File: config.mk
export PLATFORM = asap7
export DESIGN_NAME = ysyx_22040931_pipe_ctrl
export DESIGN_NICKNAME = d
export VERILOG_FILES = /design/src/rtl/ysyx_22040931_pipe_ctrl.sv
export SDC_FILE = /design/constraint.sdc
export NUM_CORES = 1
export LEC_CHECK = 0
export ABC_AREA = 1
export BUFFER_PORTS_ARGS = -buffer_cell BUFx2_ASAP7_75t_R
export CAP_MARGIN = 10
export CORE_MARGIN = 1.2
export CORE_UTILIZATION = 45
export CORNER = WC
export DETAILED_ROUTE_END_ITERATION = 10
export GPL_TIMING_DRIVEN = 0
export PLACE_DENSITY = 0.74
export SETUP_SLACK_MARGIN = 2.0
export SYNTH_ARGS = -nofsm -noshare
export SYNTH_HDL_FRONTEND = slang
export SYNTH_SLANG_ARGS = --single-unit
File: constraint.sdc
# times in ps, capacitances in fF
create_clock -name clock -period 500 [get_ports clock]
set_clock_uncertainty 15 [all_clocks]
set_input_delay 25 -clock clock [delete_from_list [all_inputs] [get_ports clock]]
set_output_delay 25 -clock clock [all_outputs]
set_load 5 [all_outputs]
File: src/rtl/ysyx_22040931_pipe_ctrl.sv
// Pipeline stall/flush/redirect sequencer: merges hazard and busy sources into one
// coherent set of per-stage hold/bubble controls plus a single PC redirect.
module ysyx_22040931_pipe_ctrl #(
    parameter int unsigned PC_W  = 64,
    parameter int unsigned CNT_W = 32
) (
    input  logic             clock,
    input  logic             reset,
    input  logic             if_busy,
    input  logic             mem_busy,
    input  logic             ex_busy,
    input  logic             load_stall,
    input  logic             branch_taken,
    input  logic [PC_W-1:0]  branch_target,
    input  logic             fence_i,
    input  logic [PC_W-1:0]  id_pc,
    input  logic             pipe_empty,
    output logic             stall_pc,
    output logic             stall_if_id,
    output logic             stall_id_ex,
    output logic             stall_ex_mem,
    output logic             flush_if_id,
    output logic             flush_id_ex,
    output logic             flush_ex_mem,
    output logic             flush_mem_wb,
    output logic             redirect_valid,
    output logic [PC_W-1:0]  redirect_pc,
    output logic [CNT_W-1:0] stall_cycles
);

    typedef enum logic [1:0] {
        S_RUN       = 2'd0,
        S_REDIR_WAIT = 2'd1,
        S_DRAIN     = 2'd2
    } state_e;

    state_e            state_q, state_d;
    logic [PC_W-1:0]   pend_pc_q, pend_pc_d;
    logic [CNT_W-1:0]  cnt_q, cnt_d;

    // Next state and zero-latency controls; everything is forced low while in reset.
    always_comb begin
        state_d        = state_q;
        pend_pc_d      = pend_pc_q;
        stall_pc       = 1'b0;
        stall_if_id    = 1'b0;
        stall_id_ex    = 1'b0;
        stall_ex_mem   = 1'b0;
        flush_if_id    = 1'b0;
        flush_id_ex    = 1'b0;
        flush_ex_mem   = 1'b0;
        flush_mem_wb   = 1'b0;
        redirect_valid = 1'b0;
        redirect_pc    = '0;

        if (!reset) begin
            case (state_q)
                S_RUN: begin
                    if (mem_busy) begin
                        stall_pc     = 1'b1;
                        stall_if_id  = 1'b1;
                        stall_id_ex  = 1'b1;
                        stall_ex_mem = 1'b1;
                        flush_mem_wb = 1'b1;
                    end else if (ex_busy) begin
                        stall_pc     = 1'b1;
                        stall_if_id  = 1'b1;
                        stall_id_ex  = 1'b1;
                        flush_ex_mem = 1'b1;
                    end else if (load_stall) begin
                        stall_pc    = 1'b1;
                        stall_if_id = 1'b1;
                        flush_id_ex = 1'b1;
                    end else if (branch_taken) begin
                        flush_if_id = 1'b1;
                        if (!if_busy) begin
                            redirect_valid = 1'b1;
                            redirect_pc    = branch_target;
                        end else begin
                            pend_pc_d = branch_target;
                            state_d   = S_REDIR_WAIT;
                        end
                    end else if (fence_i) begin
                        stall_pc    = 1'b1;
                        stall_if_id = 1'b1;
                        flush_id_ex = 1'b1;
                        pend_pc_d   = id_pc + PC_W'(4);
                        state_d     = S_DRAIN;
                    end
                end

                S_REDIR_WAIT: begin
                    // IF/ID keeps taking bubbles so the stale fetch is discarded.
                    stall_pc    = 1'b1;
                    flush_if_id = 1'b1;
                    if (mem_busy) begin
                        stall_id_ex  = 1'b1;
                        stall_ex_mem = 1'b1;
                        flush_mem_wb = 1'b1;
                    end else if (ex_busy) begin
                        stall_id_ex  = 1'b1;
                        flush_ex_mem = 1'b1;
                    end
                    if (!if_busy) begin
                        redirect_valid = 1'b1;
                        redirect_pc    = pend_pc_q;
                        state_d        = S_RUN;
                    end
                end

                S_DRAIN: begin
                    // A busy downstream stage holds ID/EX instead of bubbling it.
                    stall_pc = 1'b1;
                    if (mem_busy) begin
                        stall_id_ex  = 1'b1;
                        stall_ex_mem = 1'b1;
                        flush_mem_wb = 1'b1;
                    end else if (ex_busy) begin
                        stall_id_ex  = 1'b1;
                        flush_ex_mem = 1'b1;
                    end else begin
                        flush_id_ex = 1'b1;
                    end
                    if (pipe_empty && !if_busy) begin
                        flush_if_id    = 1'b1;
                        redirect_valid = 1'b1;
                        redirect_pc    = pend_pc_q;
                        state_d        = S_RUN;
                    end else begin
                        stall_if_id = 1'b1;
                    end
                end

                default: state_d = S_RUN;
            endcase
        end
    end

    // Saturating count of PC-hold cycles.
    always_comb begin
        cnt_d = cnt_q;
        if (stall_pc && (cnt_q != {CNT_W{1'b1}})) begin
            cnt_d = cnt_q + CNT_W'(1);
        end
    end

    always_ff @(posedge clock) begin
        if (reset) begin
            state_q   <= S_RUN;
            pend_pc_q <= '0;
            cnt_q     <= '0;
        end else begin
            state_q   <= state_d;
            pend_pc_q <= pend_pc_d;
            cnt_q     <= cnt_d;
        end
    end

    assign stall_cycles = cnt_q;

endmodule
==> summary.txt, run 1 <==
Status
  • Outcome: finished with violations
  • Failing checks: negative hold slack, negative setup slack

Clocking
  • Worst-skew pair later-pin latency: 108 ps
  • Worst-path clk slew: 54 ps
  • Root Driver: BUFx4
  • CTS tree: done
  • H-tree depth: 3
  • CTS sink count: 98
  • TritonCTS Buffers: 9
  • Clock buffer depth: 2

Floorplanning
  • DIE HEIGHT: 20.1 µm
  • Die Wd: 20.1 µm
  • Core Region: 310 µm²
  • Num rows: 65
  • Starting Density: 0.455
  • Io pins: 242
  • Die area: 404 µm²

Placement
  • # port buffers: 238
  • Setup WS pre-CTS: -16.6 ps
  • Dpl hpwl: 3.55 mm
  • Placer congestion estimate: 0.628
  • Placed inst area: 162 µm²
  • Placed cell count: 1678

STA
  • RSZ-0062 raised after global routing: yes
  • Max Slew Vio Count: 0
  • Final setup violating endpoints: 67
  • FMAX: 1.78 GHz
  • Worst setup margin: -62.0 ps
  • Fin crit period: 562 ps
  • Final Cycle Share: 1.12
  • Hold_ws: -0.0365 ps
  • Final hold vios: 1
  • Worst-margin pin slew: 155 ps
  • Slew HR: 0.517

Drt
  • Vias: 13989
  • M4 wire length: 618 µm
  • Final ANT Viol Nets: 0
  • WL per Instance: 2.35 µm
  • Initial drt markers: 241
  • DRT M2 WL: 1.49 mm
  • Drt first pass iters: 5
  • DRC viols: 0
  • M3 WL: 2.27 mm
  • Wirelength, routed: 4.61 mm
  • Number of vias per cell: 7.13

Worst setup path
  • Crit path arrival time: 522 ps
  • Worst r2r path cells: 11
  • Reg-to-Reg End: stall_cycles[12]$_SDFFE_PP0P_
  • Critical Path Fanout Max: 10
  • Reg2Reg Launch Point: state_q[1]$_SDFFE_PP0P_
  • Data required, critical path: 460 ps
  • CP Launch Type: register
  • Critical Path Source: state_q[0]$_SDFFE_PP0P_
  • Reg-to-reg slack, setup: -3 ps
  • Crit end category: primary output
  • Crit Path Category: register to primary output

Synthesis
  • Yosys top cell area share: 0.203
  • Async SR Flop Fraction: 0
  • Synth top area cells: DFFHQNx1 (20%), NAND2x1 (15%), NOR2x1 (9.6%), OAI21x1 (7.0%), AOI21x1 (6.9%)
  • Post-synth top area cell: DFFHQNx1
  • Post-synthesis adder-cell area fraction: 0
  • Main synth FF type: DFFHQNx1
  • Largest family of logic cells by synthesized area: simple AND/OR/NAND/NOR gates
  • Post-synthesis sequential area ratio: 0.203
  • Syn. warnings: 1
  • Mapped cell area: 141 µm²
  • Syn avg cell area: 0.108 µm²
  • Yosys cell types: 29
  • Net Count, Synth: 1447
  • Compound-Gate Fraction of Synth Area: 0.280
  • XOR/XNOR Fraction of Synth Area: 0.0284
  • Simple-gate share of the synthesized area: 0.405
  • Synthesized netlist cell count: 1310
  • Synthesized flop and latch total: 98

Finish
  • Antenna fix cells: 0
  • Nets@finish: 1965
  • Final std cells w/o fill: 1963
  • Synth-to-layout area growth: 34.9%
  • Fin area: 190 µm²
  • Layout cell share with drive strength beyond 1: 0.451
  • Final core occ: 0.614

Global routing
  • First-pass GRT wire length: 6.90 mm
  • Total gr overflow: 0
  • Vias in the first global route: 13160
  • Overall routing resource usage: 0.135
  • Largest net degree at the start of global routing: 21

Pwr
  • Power Total: 0.443 mW
  • Pwr dens: 2330 mW/mm²
  • IR drop worst, VDD: 1.13 mV
  • Leakage: 2670 nW

Min path
  • Worst min-delay path class: primary input to register
  • Hold Path Stages: 5
  • HP Start: id_pc[28]
  • Hold path endpoint: pend_pc_q[28]$_SDFFE_PP0P_

Run
  • Max Cap Violations: 0
-- power by group --
group | internal [mW] | switching, mW
combinational | 0.0599 | 0.0739
sequential | 0.187 | 0.00174
clock | 0.0362 | 0.0819
-- cell type report --
| class | count | area, µm² |
|---|---|---|
| plain buffers | 72 | 6.68 |
| clock buffers | 9 | 0.919 |
| clock inverters | 7 | 1.84 |
| fillers | 1641 | 120 |
| inverters | 142 | 6.37 |
| multi-input cells | 999 | 101 |
| flip-flops and latches | 98 | 28.6 |
| well taps | 130 | 3.79 |
| repair buffers | 506 | 40.8 |
-- layer usage --
layer,global-route usage,vias to the layer above
M1,-,5361
M7,0,-
M2,0.287,7293
M5,0.0431,2
M6,0,0
M3,0.286,1149
M4,0.0362,184
-- Yosys cell counts (4+ instances only) --
master	number
NOR2x1	154
NOR3x1	21
OR2x2	4
NAND3x1	13
AO21x1	51
AO32x1	64
INVx1	134
BUFx3	4
AND2x2	109
AOI21x1	83
XNOR2x2	10
NAND2x1	247
AND4x1	14
OAI21x1	85
INVx2	8
OA21x2	69
DFFHQNx1	98
AND3x1	37
OR3x1	7
NAND2x2	4
BUFx2	66
XOR2x2	15
-- worst max-delay path by stage --
stage / endpoint / slack [ps] / cells past startpoint
floorplan: stall_cycles[9]$_SDFFE_PP0P_ / 27 / 9
global placement: stall_cycles[30]$_SDFFE_PP0P_ / -12 / 11
detailed placement: stall_cycles[30]$_SDFFE_PP0P_ / -17 / 11
CTS: redirect_pc[33] / -54 / 8
global route: redirect_pc[33] / -73 / 8
finish: redirect_pc[23] / -62 / 8
-- layout by cell type (no fill, tap or decap), types with 6 or more instances in the layout --
| cell type | instances |
|---|---|
| BUFx3 | 36 |
| INVx2 | 11 |
| BUFx4 | 9 |
| BUFx4f | 6 |
| NAND3x1 | 13 |
| NAND2x1 | 246 |
| AND2x2 | 106 |
| NOR2x2 | 6 |
| AND3x1 | 36 |
| AOI21x1 | 83 |
| XNOR2x2 | 10 |
| AO21x1 | 50 |
| OA21x2 | 69 |
| BUFx2 | 475 |
| XOR2x2 | 15 |
| NOR2x1 | 151 |
| NOR3x1 | 21 |
| AO32x1 | 64 |
| INVx1 | 131 |
| BUFx6f | 60 |
| OAI21x1 | 85 |
| OR3x1 | 7 |
| AND4x1 | 14 |
| DFFHQNx1 | 98 |
-- through the flow --
step                setup TNS, ps  hold WS [ps]
global route                -4142         0.571
CTS                         -3019         0.132
finish                      -3206       -0.0365
detailed placement           -185          60.7
floorplan                       0          24.4
global placement             -104          59.5
-- registers in the layout, indices dropped and copies added, names as in the netlist --
name and cells:
state_q 2, stall_cycles 32, pend_pc_q 64
-- kinds of logic after synthesis --
family          Yosys count
simple gates            616
xor+xnor                 25
flops                    98
buf+inv                 214
compound gates          357
-- critical path: stages, from the launching register on --
cell	delay, ps
DFFHQNx1	105
BUFx3	41
NOR2x2	18
AO21x2	48
AND2x4	42
BUFx6f	36
AO32x1	55
AND2x2	36
BUFx6f	30
-- what timing repair did --
item                                    4_1_cts  5_1_grt
endpoints found under the setup margin       83      118
pin swaps                                    15        6
endpoints found under the hold margin        72        2
hold buffers                                242        2
gates resized for setup                     215       16
gates cloned                                  3        0
setup buffers                                18        5
Note: power is estimated with default switching activity, not from simulation.
==> inputs of run 2 (changes only) <==
--- a/config.mk
+++ b/config.mk
@@ -9,11 +9,11 @@
 export BUFFER_PORTS_ARGS = -buffer_cell BUFx2_ASAP7_75t_R
 export CAP_MARGIN = 10
 export CORE_MARGIN = 1.2
-export CORE_UTILIZATION = 45
+export CORE_UTILIZATION = 30
 export CORNER = WC
 export DETAILED_ROUTE_END_ITERATION = 10
 export GPL_TIMING_DRIVEN = 0
-export PLACE_DENSITY = 0.74
+export PLACE_DENSITY = 0.56
 export SETUP_SLACK_MARGIN = 2.0
 export SYNTH_ARGS = -nofsm -noshare
 export SYNTH_HDL_FRONTEND = slang
==> run 2 against run 1 <==
The run ends with negative setup slack unresolved; maximum frequency grew 4.8%; global-route usage is 3.5 points lower; clock power grew 45%.
==> summary.txt, run 2 (synthesis results as in run 1) <==
Status
  • Outcome: finished with violations
  • Failing checks: negative setup slack

Floorplanning
  • Starting Density: 0.306 (-0.149)
  • Die area: 580 µm² (+43%)
  • Io pins: 242 (unchanged)
  • Num rows: 79 (+22%)
  • Core Region: 461 µm² (+49%)
  • Die Wd: 24.1 µm (+20%)
  • DIE HEIGHT: 24.1 µm (+20%)

STA
  • Final Cycle Share: 1.07 (-0.0517)
  • Fin crit period: 536 ps (-25.9 ps)
  • Worst-margin pin slew: 152 ps (-2.55 ps)
  • Hold_ws: 4.92 ps (+4.96 ps)
  • Slew HR: 0.525 (+0.00796)
  • Setup TNS: -1669 ps (+1537 ps)
  • Final setup violating endpoints: 63 (-6.0%)
  • FMAX: 1.87 GHz (+4.8%)
  • Final hold vios: 0 (-1)
  • Worst setup margin: -36.1 ps (+25.9 ps)
  • Max Slew Vio Count: 0 (unchanged)
  • RSZ-0062 raised after global routing: yes

Global routing
  • Total gr overflow: 0 (unchanged)
  • Largest net degree at the start of global routing: 19 (-9.5%)
  • First-pass GRT wire length: 7.12 mm (+3.2%)
  • Vias in the first global route: 12079 (-8.2%)
  • Overall routing resource usage: 0.100 (-0.0348)

Worst setup path
  • Data required, critical path: 460 ps (about the same)
  • Crit Path Category: register to primary output
  • CP Launch Type: register
  • Critical Path Fanout Max: 10 (unchanged)
  • Crit path arrival time: 496 ps (-26 ps)
  • Crit end category: primary output
  • Reg-to-reg slack, setup: 20 ps (+23 ps)

Clocking
  • Root Driver: BUFx8
  • TritonCTS Buffers: 9 (unchanged)
  • H-tree depth: 3 (unchanged)
  • CTS tree: done
  • Worst-path clk slew: 32 ps (-22 ps)
  • CTS sink count: 98 (unchanged)
  • Worst-skew pair later-pin latency: 86 ps (-22 ps)
  • Clock buffer depth: 2 (unchanged)

Pwr
  • Leakage: 2530 nW (-5.2%)
  • Pwr dens: 2670 mW/mm² (+15%)
  • Combinational share of power: 0.256 (-0.051)
  • Sw power: 0.153 mW (-3.1%)
  • IR drop worst, VDD: 2.11 mV (+86%)
  • Clock power share: 0.352 (+0.086)
  • Register share of total power: 0.391 (-0.036)
  • Switching share of total power: 0.314 (-0.0409)
  • Internal: 0.331 mW (+17%)
  • Power Total: 0.486 mW (+9.5%)

Finish
  • Final std cells w/o fill: 1855 (-5.5%)
  • Fin area: 182 µm² (-4.4%)
  • Fillers: 2420 (+47%)
  • Nets@finish: 1829 (-6.9%)
  • Layout cell share with drive strength beyond 1: 0.404 (-0.0469)
  • Commonest non-fill, non-tap cell in the layout: BUFx2
  • Top reg by flops: pend_pc_q
  • Largest register FFs: 64 (unchanged)
  • Synth-to-layout area growth: 29.0%
  • Most frequent cells in the layout: BUFx2 (356), NAND2x1 (246), NOR2x1 (152), INVx1 (133), AND2x2 (106)
  • Antenna fix cells: 0 (unchanged)

Drt
  • WL per Instance: 2.68 µm (+14%)
  • Drt first pass iters: 4 (-1)
  • Number of vias per cell: 7.16 (+0.49%)
  • Wirelength, routed: 4.98 mm (+8.0%)
  • Vias: 13284 (-5.0%)
  • DRC viols: 0 (unchanged)
  • Final ANT Viol Nets: 0 (unchanged)
  • Initial drt markers: 229 (-5.0%)

Placement
  • Dpl hpwl: 4.12 mm (+16%)
  • Placer congestion estimate: 0.606 (-3.4%)
  • # port buffers: 238 (unchanged)
  • Placed cell count: 1706 (+1.7%)
  • Placed inst area: 163 µm² (+0.50%)

Min path
  • Worst min-delay path class: primary input to register

Run
  • Max Cap Violations: 0 (unchanged)
## run 2: cell type report
type,instances,area [µm²],share of cell area
flip-flops and latches,98,28.6,0.157
plain buffers,72,6.79,0.0373
well taps,158,4.61,0.0253
clock inverters,4,1.14,0.00625
inverters,142,6.34,0.0349
repair buffers,371,30.8,0.169
clock buffers,12,2.65,0.0146
multi-input cells,998,101,0.555
## run 2: final timing paths
check / depth (start not counted) / startpoint / to
max: 8 / state_q[1]$_SDFFE_PP0P_ / redirect_pc[61]
min: 4 / id_pc[24] / pend_pc_q[24]$_SDFFE_PP0P_
max reg2reg: 10 / state_q[1]$_SDFFE_PP0P_ / stall_cycles[12]$_SDFFE_PP0P_
min reg2reg: 1 / stall_cycles[27]$_SDFFE_PP0P_ / stall_cycles[27]$_SDFFE_PP0P_
## run 2: stage by stage
step            util  worst slack, ps
6_report       0.395            -36.1
5_1_grt        0.395            -53.1
4_1_cts        0.389            -32.3
3_5_place_dp   0.354            -15.2
3_3_place_gp   0.354            -14.3
2_1_floorplan      -             26.9
## run 2: power groups by stage
stage	logic (mW)	clock network (mW)	registers, mW
floorplan	0.0695	0	0.197
global placement	0.109	0	0.197
detailed placement	0.109	0	0.197
CTS	0.123	0.173	0.190
global route	0.130	0.179	0.190
finish	0.124	0.171	0.190
## run 2: per-layer routing
| metal | vias up | GRT usage | wire [µm] |
|---|---|---|---|
| M2 | 7116 | 0.219 | 1870 |
| M1 | 5088 | - | - |
| M7 | - | 0 | 0 |
| M4 | 163 | 0.0327 | 488 |
| M5 | 0 | 0.0263 | 196 |
| M6 | 0 | 0 | 0 |
| M3 | 917 | 0.207 | 2420 |
## run 2: repair_timing
action	CTS	global route
setup buffers	17	9
hold buffers	106	1
resized for setup	134	70
endpoints found under the hold margin	64	1
endpoints found under the setup margin	84	104
pin swaps	6	2
## run 2: worst max-delay path, stage by stage, from the launching register on
cell	delay (ps)
DFFHQNx1	101
BUFx3	40
NOR2x1	16
AO21x1	39
AND2x6	52
BUFx6f	40
AO32x1	45
AND2x2	35
BUFx3	38
